==> config.mk <==
export PLATFORM = ihp-sg13g2
export DESIGN_NAME = regbank_write_arbiter
export DESIGN_NICKNAME = d
export VERILOG_FILES = /design/src/rtl/regbank_write_arbiter_pkg.sv /design/src/rtl/regbank_write_arbiter_arb_rr2.sv /design/src/rtl/regbank_write_arbiter.sv
export SDC_FILE = /design/constraint.sdc
export NUM_CORES = 1
export LEC_CHECK = 0
export ABC_CLOCK_PERIOD_IN_PS = 1000
export BUFFER_PORTS_ARGS = -buffer_cell sg13g2_buf_2
export CAP_MARGIN = 20
export CORE_MARGIN = 20
export CORE_UTILIZATION = 45
export CTS_CLUSTER_DIAMETER = 120
export DETAILED_ROUTE_END_ITERATION = 10
export GPL_ROUTABILITY_DRIVEN = 1
export PLACE_DENSITY = 0.78
export SYNTH_ARGS = -nofsm -noshare
export SYNTH_HDL_FRONTEND = slang
export SYNTH_SLANG_ARGS = --single-unit
==> constraint.sdc <==
create_clock -name clk -period 1 [get_ports clk]
set_input_delay 0.1 -clock clk [delete_from_list [all_inputs] [get_ports clk]]
set_output_delay 0.1 -clock clk [all_outputs]
set_load 0.01 [all_outputs]
==> src/rtl/regbank_write_arbiter_pkg.sv <==
// Shared encodings for the two-requester register-bank write arbiter:
// FSM states, grant ids and default bank geometry.
package regbank_write_arbiter_pkg;

   localparam int DEF_DATA_W = 8;
   localparam int DEF_ADDR_W = 3;

   localparam logic GRANT_A = 1'b0;
   localparam logic GRANT_B = 1'b1;

   typedef enum logic [1:0] {
      S_IDLE   = 2'd0,
      S_SETUP  = 2'd1,
      S_COMMIT = 2'd2
   } state_e;

endpackage

==> src/rtl/regbank_write_arbiter_arb_rr2.sv <==
// Two-way round-robin pick: on a tie the requester that did not win last
// time is chosen; a lone requester always wins.
module arb_rr2
   import regbank_write_arbiter_pkg::*;
(
   input  logic a_req,
   input  logic b_req,
   input  logic last_grant,
   output logic grant,
   output logic grant_vld
);

   always_comb begin
      grant     = GRANT_A;
      grant_vld = a_req | b_req;
      if (a_req && b_req)
         grant = (last_grant == GRANT_A) ? GRANT_B : GRANT_A;
      else if (b_req)
         grant = GRANT_B;
   end

endmodule

==> src/rtl/regbank_write_arbiter.sv <==
// Arbitrates A/B writes into a flip-flop bank: IDLE captures the winner's
// addr/data, SETUP holds them, COMMIT pulses wr_en and the winner's ack.
module regbank_write_arbiter
   import regbank_write_arbiter_pkg::*;
#(
   parameter int DATA_W = DEF_DATA_W,
   parameter int ADDR_W = DEF_ADDR_W
) (
   input  logic              clk,
   input  logic              rst,
   input  logic              a_req,
   input  logic [ADDR_W-1:0] a_addr,
   input  logic [DATA_W-1:0] a_data,
   output logic              a_ack,
   input  logic              b_req,
   input  logic [ADDR_W-1:0] b_addr,
   input  logic [DATA_W-1:0] b_data,
   output logic              b_ack,
   output logic              wr_en,
   output logic [ADDR_W-1:0] wr_addr,
   output logic [DATA_W-1:0] wr_data,
   output logic              busy,
   output logic              last_grant
);

   state_e              state_q, state_d;
   logic                lg_q, lg_d;
   logic                wr_en_q, wr_en_d;
   logic [ADDR_W-1:0]   wr_addr_q, wr_addr_d;
   logic [DATA_W-1:0]   wr_data_q, wr_data_d;
   logic                a_ack_q, a_ack_d;
   logic                b_ack_q, b_ack_d;
   logic                busy_q, busy_d;
   logic                grant, grant_vld;

   arb_rr2 u_arb (
      .a_req      (a_req),
      .b_req      (b_req),
      .last_grant (lg_q),
      .grant      (grant),
      .grant_vld  (grant_vld)
   );

   // lg_q doubles as the owner of the in-flight write, since it is
   // updated on the capture edge and held until the next grant.
   always_comb begin
      state_d   = state_q;
      lg_d      = lg_q;
      wr_addr_d = wr_addr_q;
      wr_data_d = wr_data_q;
      wr_en_d   = 1'b0;
      a_ack_d   = 1'b0;
      b_ack_d   = 1'b0;
      case (state_q)
         S_IDLE: begin
            if (grant_vld) begin
               state_d   = S_SETUP;
               lg_d      = grant;
               wr_addr_d = (grant == GRANT_B) ? b_addr : a_addr;
               wr_data_d = (grant == GRANT_B) ? b_data : a_data;
            end
         end
         S_SETUP: begin
            state_d = S_COMMIT;
            wr_en_d = 1'b1;
            a_ack_d = (lg_q == GRANT_A);
            b_ack_d = (lg_q == GRANT_B);
         end
         S_COMMIT: state_d = S_IDLE;
         default:  state_d = S_IDLE;
      endcase
      busy_d = (state_d != S_IDLE);
   end

   always_ff @(posedge clk) begin
      if (rst) begin
         state_q   <= S_IDLE;
         lg_q      <= GRANT_B;
         wr_en_q   <= 1'b0;
         wr_addr_q <= '0;
         wr_data_q <= '0;
         a_ack_q   <= 1'b0;
         b_ack_q   <= 1'b0;
         busy_q    <= 1'b0;
      end else begin
         state_q   <= state_d;
         lg_q      <= lg_d;
         wr_en_q   <= wr_en_d;
         wr_addr_q <= wr_addr_d;
         wr_data_q <= wr_data_d;
         a_ack_q   <= a_ack_d;
         b_ack_q   <= b_ack_d;
         busy_q    <= busy_d;
      end
   end

   assign wr_en      = wr_en_q;
   assign wr_addr    = wr_addr_q;
   assign wr_data    = wr_data_q;
   assign a_ack      = a_ack_q;
   assign b_ack      = b_ack_q;
   assign busy       = busy_q;
   assign last_grant = lg_q;

endmodule

## Yosys cells after proc, flatten, opt, wreduce, memory -nomap -nowiden

Cells that the tools add are included.

- Memories kept: 0
- Bits of input ports: 26
- ROM bits: 0
- Output and inout bits: 16
- RAM bits: 0
- Register bits: 18
- Bits in latches: 0
- Logic and storage cells: 25

- Multipliers: 0
- Reductions and logical operators: 5
- Equality and inequality tests: 1
- Muxes and demuxes: 8
- Shift-type cells: 0
- Bitwise logic cells: 3
- Order comparisons: 0
- Divide/modulo/power cells: 0
- Add/sub/neg operators: 0

Operator list:

| kind | number |
|---|---|
| 8-bit 2-to-1 mux | 1 |
| 1-bit 2-to-1 mux | 4 |
| 2-bit one-hot mux with 2 select lines | 1 |
| 3-bit 2-to-1 mux | 1 |
| 2-bit by 1-bit == test with 1-bit output (second input constant) | 1 |
| 2-bit zero test | 1 |
| 2-bit 2-to-1 mux | 1 |
| 1-bit NOT | 2 |
| 2-bit AND reduction | 1 |
| 2-bit nonzero test | 1 |
| 2-bit OR reduction | 1 |
| 1-bit logical AND | 1 |
| 1-bit bitwise OR | 1 |

## Logic depth before layout (Yosys ltp)

Gate-level depths: netlist of the first run.

- Word-level depth: 4
- Mapped depth: 4
- Depth with buffers taken out: 4

## Hierarchy

A second synthesis of the first run with hierarchy kept.

- Cells, all modules: 95
- Area total of the unflattened synthesis: 1540.4 sq um

By module, submodules not included:

| module | seq. area each (sq um) | cells each | instances | area an instance (sq um) |
|---|---|---|---|---|
| regbank_write_arbiter | 832.8 | 92 | 1 | 1516.8 |
| arb_rr2 | 0.0 | 3 | 1 | 23.6 |

## Worst setup path before layout of the first run

No wires, ideal clock.

- Path type: flip-flop to flip-flop
- Start: register lg_q (netlist: last_grant)
- End: register wr_addr_q[0] (netlist: wr_addr[0])
- Buffers on the path: 1
- Data required time: 0.861 ns
- Cell stages (with the launch flop): 5
- Clock period less this slack: 0.751 ns
- Arrival time: 0.612 ns
- Library setup time: 0.139 ns
- Setup slack: 0.249 ns
- Path through: dfrbpq_1 and2_1 buf_8 o21ai_1 a221oi_1

- Word-level cells in the longest chain between the ends: 3

RTL lines:

| what | RTL line | RTL |
|---|---|---|
| from (decl) | regbank_write_arbiter.sv:27 | `logic lg_q, lg_d;` |
| from (signal assigned) | regbank_write_arbiter.sv:87 | `lg_q <= lg_d;` |
| 1-bit 2-to-1 mux | regbank_write_arbiter_arb_rr2.sv:17 | `grant = (last_grant == GRANT_A) ? GRANT_B : GRANT_A;` |
| 1-bit 2-to-1 mux | regbank_write_arbiter_arb_rr2.sv:16 | `if (a_req && b_req)` |
| 3-bit 2-to-1 mux | regbank_write_arbiter.sv:59 | `wr_addr_d = (grant == GRANT_B) ? b_addr : a_addr;` |
| to (signal assigned) | regbank_write_arbiter.sv:89 | `wr_addr_q <= wr_addr_d;` |
| to (decl) | regbank_write_arbiter.sv:29 | `logic [ADDR_W-1:0] wr_addr_q, wr_addr_d;` |

No other way between the ends.
A chain may end at the register's enable or synchronous reset.

## Final worst setup path of the first run

- Start: register lg_q (netlist: last_grant)
- End: register wr_data_q[5] (netlist: wr_data[5])

- Word-level cells in the longest chain between the ends: 3

RTL lines:

| what | RTL line | RTL |
|---|---|---|
| 1-bit 2-to-1 mux | regbank_write_arbiter_arb_rr2.sv:17 |  |
| 1-bit 2-to-1 mux | regbank_write_arbiter_arb_rr2.sv:16 |  |
| 8-bit 2-to-1 mux | regbank_write_arbiter.sv:60 | `wr_data_d = (grant == GRANT_B) ? b_data : a_data;` |
| to (signal assigned) | regbank_write_arbiter.sv:90 | `wr_data_q <= wr_data_d;` |
| to (decl) | regbank_write_arbiter.sv:30 | `logic [DATA_W-1:0] wr_data_q, wr_data_d;` |

No other way between the ends.

==> results.cfg, run 1 <==
[place]
pre_cts_ws_ps = 65.9
portBuffers = 41
dp_hpwl_mm = 3.29
dpl_cell_area_mm2 = 0.00216
gp_congestion = 0.514
placed_cells = 159

[clock_network]
cts_made_buffers = 5
path_clk_slew_ps = 60
clockRootBuffer = buf_2
cts_tree = done
cts_buffer_depth = 2
postCtsSetupBuffers = 0
ctsResizeCount = 0
clock_sinks = 17
hold_buffers = 0
worstSkewPairLatency_ps = 190
htreeDepth = 2

[timing]
setup_violations = 0
max_freq_mhz = 1110
min_period_ps = 901
hold_viol_final = 0
hold_slack_ps = 90.5
drv_fanout = 0
rsz0062_at_grt = false
drv_slew = 0
post-route-period-util = 0.901
skew_ps = 4.97
worst_slack_ps = 98.5
tightest_slew_ps = 174
tns_ps = 0
relSlewSlack = 0.931

[floorplan]
nWellTaps = 0
coreArea_mm2 = 0.00351
start_util = 0.497
die_x_um = 102
die-area_mm2 = 0.0105
die_h_um = 102
ios = 42
row_count = 15

[worst_hold_path]
hold-path-endpoint = state_q[0]
hold_path_depth = 2
hold_class = in2reg
hold_start = rst

[worst_setup_path]
crit_arrival_ps = 940
rr_worst_depth = 4
cp_max_fo = 6
crit_type = reg2reg
endpoint_kind = flop
r2r-start = last_grant
cp-start-kind = flop
cp.required_ps = 1040
r2r_end = wr_data[5]
rrSetupSlack_ps = 100

[yosys]
syn_area_per_cell_um2 = 17.4
synth_cell_types = 18
yosys-top-cells-area = dfrbpq_1, a221oi_1, and2_1, o21ai_1, buf_8
netlist.area_leader.share = 0.478
ys_warn_count = 1
syn_inst = 100
yosys_register_bits = 17
synth_top_area_cell = dfrbpq_1
synth_seq_area_share = 0.478
syn_area_mm2 = 0.00174

[drt]
finalWirelength_mm = 3.93
wl_per_cell_um = 23.5
ant_nets = 0
drt_iter0_drc = 94
vias_per_cell = 5.59
via_count = 934
dr.pass1.iters = 6
drc = 0

[global_routing]
grt_max_degree = 9
grt_pass1_wl_mm = 6.07
antenna_found_initial = 0
groute.usage.overall = 0.0547
grt_pass1_vias = 942
grt_overflow = 0

[layout]
nNetsFinal = 192
utilization = 0.632
register_area_um2 = 833
fin_area_mm2 = 0.00222
diodes = 0
multiInputGateArea_um2 = 660
fillers = 186
final_cells = 167
synthToLayoutAreaGrowth_pct = 27.3
drive_gt1_frac = 0.323

[power_and_ir_drop]
peakVddDrop_v = 0.00373
powerDensity_mw_per_mm2 = 700
finalPower_mw = 1.55
power.leakage_nw = 91.9

[status]
status = complete, no violations

[job]
drv_cap = 0
-- cell usage in the layout, fill, tap and decap left out --
master	Yosys	layout
nand2b_2	1	1
or3_1	1	1
o21ai_1	13	13
a221oi_1	22	22
nand3b_1	1	1
or2_1	1	1
inv_1	14	17
nor2_2	2	2
dfrbpq_1	17	17
buf_2	0	49
nand3_1	1	1
nor2_1	2	2
and2_1	13	13
tiehi	1	17
buf_1	1	8
nand2_2	1	1
inv_2	1	1
-- sequential cells by signal (all words and copies together), names as in the netlist --
register / count
busy: 1
wr_addr: 3
a_ack: 1
last_grant: 1
wr_data: 8
b_ack: 1
state_q: 2
-- where the power goes --
part           switching [mW]  internal, mW
logic                   0.146         0.122
clock network           0.160         0.108
registers              0.0223         0.994
-- cell usage after synthesis --
master	count
a221oi_1	22
and2_1	13
buf_1	1
buf_4	4
buf_8	4
dfrbpq_1	17
inv_1	14
inv_2	1
nand2_2	1
nand2b_2	1
nand3_1	1
nand3b_1	1
nor2_1	2
nor2_2	2
o21ai_1	13
or2_1	1
or3_1	1
tiehi	1
-- logic make-up (layout without fill, tap and decap cells) --
family	count (synthesis)	count (layout)	share of synthesized area
buffers and inverters	24	75	0.139
AOI/OAI and AO/OA	35	35	0.251
other	1	17	0.00416
and+or+nand+nor	23	23	0.128
DFF	17	17	0.478
-- worst max path at each step --
stage | from | cells after the start | end | slack, ps
2_1_floorplan | last_grant | 4 | wr_addr[0] | 250
3_3_place_gp | b_req | 5 | wr_data[4] | 150
3_5_place_dp | b_req | 5 | wr_data[5] | 70
4_1_cts | state_q[0] | 4 | wr_data[5] | 100
5_1_grt | state_q[1] | 4 | wr_data[5] | 8
6_report | last_grant | 4 | wr_data[5] | 100
-- routing by layer --
metal / wire, µm / vias to the layer above / global-route usage / part of all wire
Metal2: 2140 / 409 / 0.145 / 0.55
Metal4: 140 / 0 / 0 / 0.036
Metal3: 1640 / 32 / 0.0817 / 0.42
Metal5: 0 / - / 0 / 0
Metal1: - / 493 / - / -
-- critical path: stages (launching register included) --
cell and delay [ps]:
dfrbpq_1 250, and2_1 130, buf_1 120, o21ai_1 90, a221oi_1 160
-- area by class of cell --
class / count / area share
clock inverter: 3 / 0.00736
tie: 17 / 0.0556
clock buffer: 5 / 0.0204
timing repair buffer: 52 / 0.206
inverter: 15 / 0.0376
multi-input combinational: 58 / 0.298
sequential: 17 / 0.375
Note: power is estimated with default switching activity, not from simulation.
==> run 2, diff against run 1 <==
- CORE_AREA: default -> 20 20 83 86
- CORE_MARGIN: 20 -> default
- CORE_UTILIZATION: 45 -> default
- DIE_AREA: default -> 0 0 103 106
- PLACE_DENSITY: 0.78 -> 0.72
- SYNTH_HIERARCHICAL: default -> 1
==> results.cfg, run 2 <==
[layout]
synthToLayoutAreaGrowth_pct = 37.8
nNetsFinal = 189
drive_gt1_frac = 0.323
fin_area_mm2 = 0.00212
diodes = 0
largest_reg_flops = 8
final_cells = 164
final_cell_mix = buf_2, nor2b_1, o21ai_1
layout_commonest_cell = buf_2

[drt]
ant_nets = 0
finalWirelength_mm = 3.43
vias_per_cell = 4.80
dr.pass1.iters = 2
wl_metal3_mm = 1.43
via_count = 787
wl_per_cell_um = 20.9
wl_metal2_mm = 1.97
wl_metal4_um = 31
drc = 0
drt_iter0_drc = 48

[floorplan]
die_x_um = 103
nWellTaps = 0
row_count = 16
die-area_mm2 = 0.0109
coreArea_mm2 = 0.00377
start_util = 0.408
die_h_um = 106
ios = 42

[worst_setup_path]
crit_arrival_ps = 960
rr_worst_depth = 6
r2r-start = last_grant
rrSetupSlack_ps = 110
cp-start-kind = flop
r2r_end = wr_addr[0]
cp_max_fo = 8
crit_type = reg2reg
endpoint_kind = flop
cp.required_ps = 1070

[worst_hold_path]
hold-path-endpoint = wr_data[0]
hold_start = b_data[0]
hold_class = in2reg
hold_path_depth = 3

[yosys]
synth_seq_area_share = 0.541
yosysMostFrequentCell = nor2b_1
yosys-top-cells-area = dfrbpq_1, nor2b_1, o21ai_1, a21oi_1, buf_1
synthFlopType = dfrbpq_1
syn_area_per_cell_um2 = 16.2
synth_top_area_cell = dfrbpq_1
ys_warn_count = 4
syn_area_mm2 = 0.00154
syn_inst = 95
yosys_register_bits = 17
yosys-top-cells-count = nor2b_1, o21ai_1, dfrbpq_1
synth_cell_types = 15
netlist.area_leader.share = 0.541

[clock_network]
postCtsSetupBuffers = 0
clockRootBuffer = buf_2
worstSkewPairLatency_ps = 190
htreeDepth = 2
clock_sinks = 17
path_clk_slew_ps = 60
cts_buffer_depth = 2
cts_tree = done
cts_made_buffers = 5

[place]
placed_cells = 156
portBuffers = 41
gp_congestion = 0.518
dpl_cell_area_mm2 = 0.00206
dp_hpwl_mm = 2.83

[job]
drv_cap = 0

[timing]
hold_viol_final = 0
skew_ps = 8.47
min_period_ps = 890
rsz0062_at_grt = false
post-route-period-util = 0.890
max_freq_mhz = 1120
drv_slew = 0
tightest_slew_ps = 167
drv_fanout = 0
hold_slack_ps = 129
tns_ps = 0
relSlewSlack = 0.933
setup_violations = 0

[global_routing]
groute.usage.overall = 0.0463
grt_pass1_vias = 797
antenna_found_initial = 0
grt_pass1_wl_mm = 5.26
grt_max_degree = 9
grt_overflow = 0

[status]
status = complete, no violations

[power_and_ir_drop]
powerDensity_mw_per_mm2 = 702
p_seq_frac = 0.672
switching_share = 0.190
switchingPower_mw = 0.284
combPwrFrac = 0.150
clkPwrFrac = 0.178
power.leakage_nw = 112
finalPower_mw = 1.49
peakVddDrop_v = 0.00313
p_int_mw = 1.21
[run 2: cell count changes in the layout (fill, tap and decap cells not counted), sizes merged, moves of 9 or more]
cell    previous run  this run
a21oi              0        13
inv               18         5
a221oi            22         0
o21ai             13        22
and2              13         2
nor2b              0        24
[run 2: critical path: stages, from the launching register on]
cell	delay [ps]
dfrbpq_2	210
a21oi_1	120
buf_2	130
buf_2	120
nor2b_1	50
a21oi_1	80
o21ai_1	60
[run 2: worst max-delay path by stage]
stage / start / cells after the start / slack, ps / end
finish: last_grant / 6 / 110 / wr_addr[0]
global route: last_grant / 6 / 20 / wr_addr[0]
CTS: last_grant / 6 / 50 / wr_addr[0]
detailed placement: last_grant / 6 / 80 / wr_addr[0]
global placement: last_grant / 6 / 160 / wr_data[6]
floorplan: last_grant / 4 / 170 / last_grant
[run 2: final cells by class]
| cell class | count | area, µm² |
|---|---|---|
| Multi-Input combinational cell | 69 | 637 |
| Timing Repair Buffer | 51 | 455 |
| Tie cell | 17 | 123 |
| Fill cell | 229 | 1650 |
| Clock buffer | 5 | 45.4 |
| Clock inverter | 3 | 16.3 |
| Inverter | 2 | 10.9 |
| Sequential cell | 17 | 835 |
[run 2: metal layers]
metal | global-route usage | vias up | part of all wire
Metal5 | 0 | - | 0
Metal4 | 0 | 0 | 0.0090
Metal3 | 0.0668 | 6 | 0.42
Metal2 | 0.128 | 333 | 0.57
Metal1 | - | 448 | -
[run 2: cell families after synthesis]
kind of cell           synth area share
AO/OA/AOI/OAI                     0.206
AND/OR/NAND/NOR                   0.207
flip-flops                        0.541
buffers and inverters            0.0412
other                           0.00471
[run 2: stage by stage]
stage          utilization  setup WS [ps]
2_1_floorplan            -            172
3_3_place_gp         0.545            158
3_5_place_dp         0.545           81.2
4_1_cts              0.562           53.7
5_1_grt              0.563           22.3
6_report             0.563            110
[run 2: power groups by stage]
stage	clock [mW]	combinational, mW	sequential, mW
floorplan	0	0.112	1.02
global placement	0	0.221	1.01
finish	0.266	0.223	1.00
detailed placement	0	0.224	1.01
global route	0.309	0.248	1.00
CTS	0.279	0.225	1.00
[run 2: repair_timing]
action                                  4_1_cts  5_1_grt
endpoints found under the setup margin        0        4
hold endpoints to repair                      0        0
hold buffers                                  0        0
gates resized for setup                       0        2
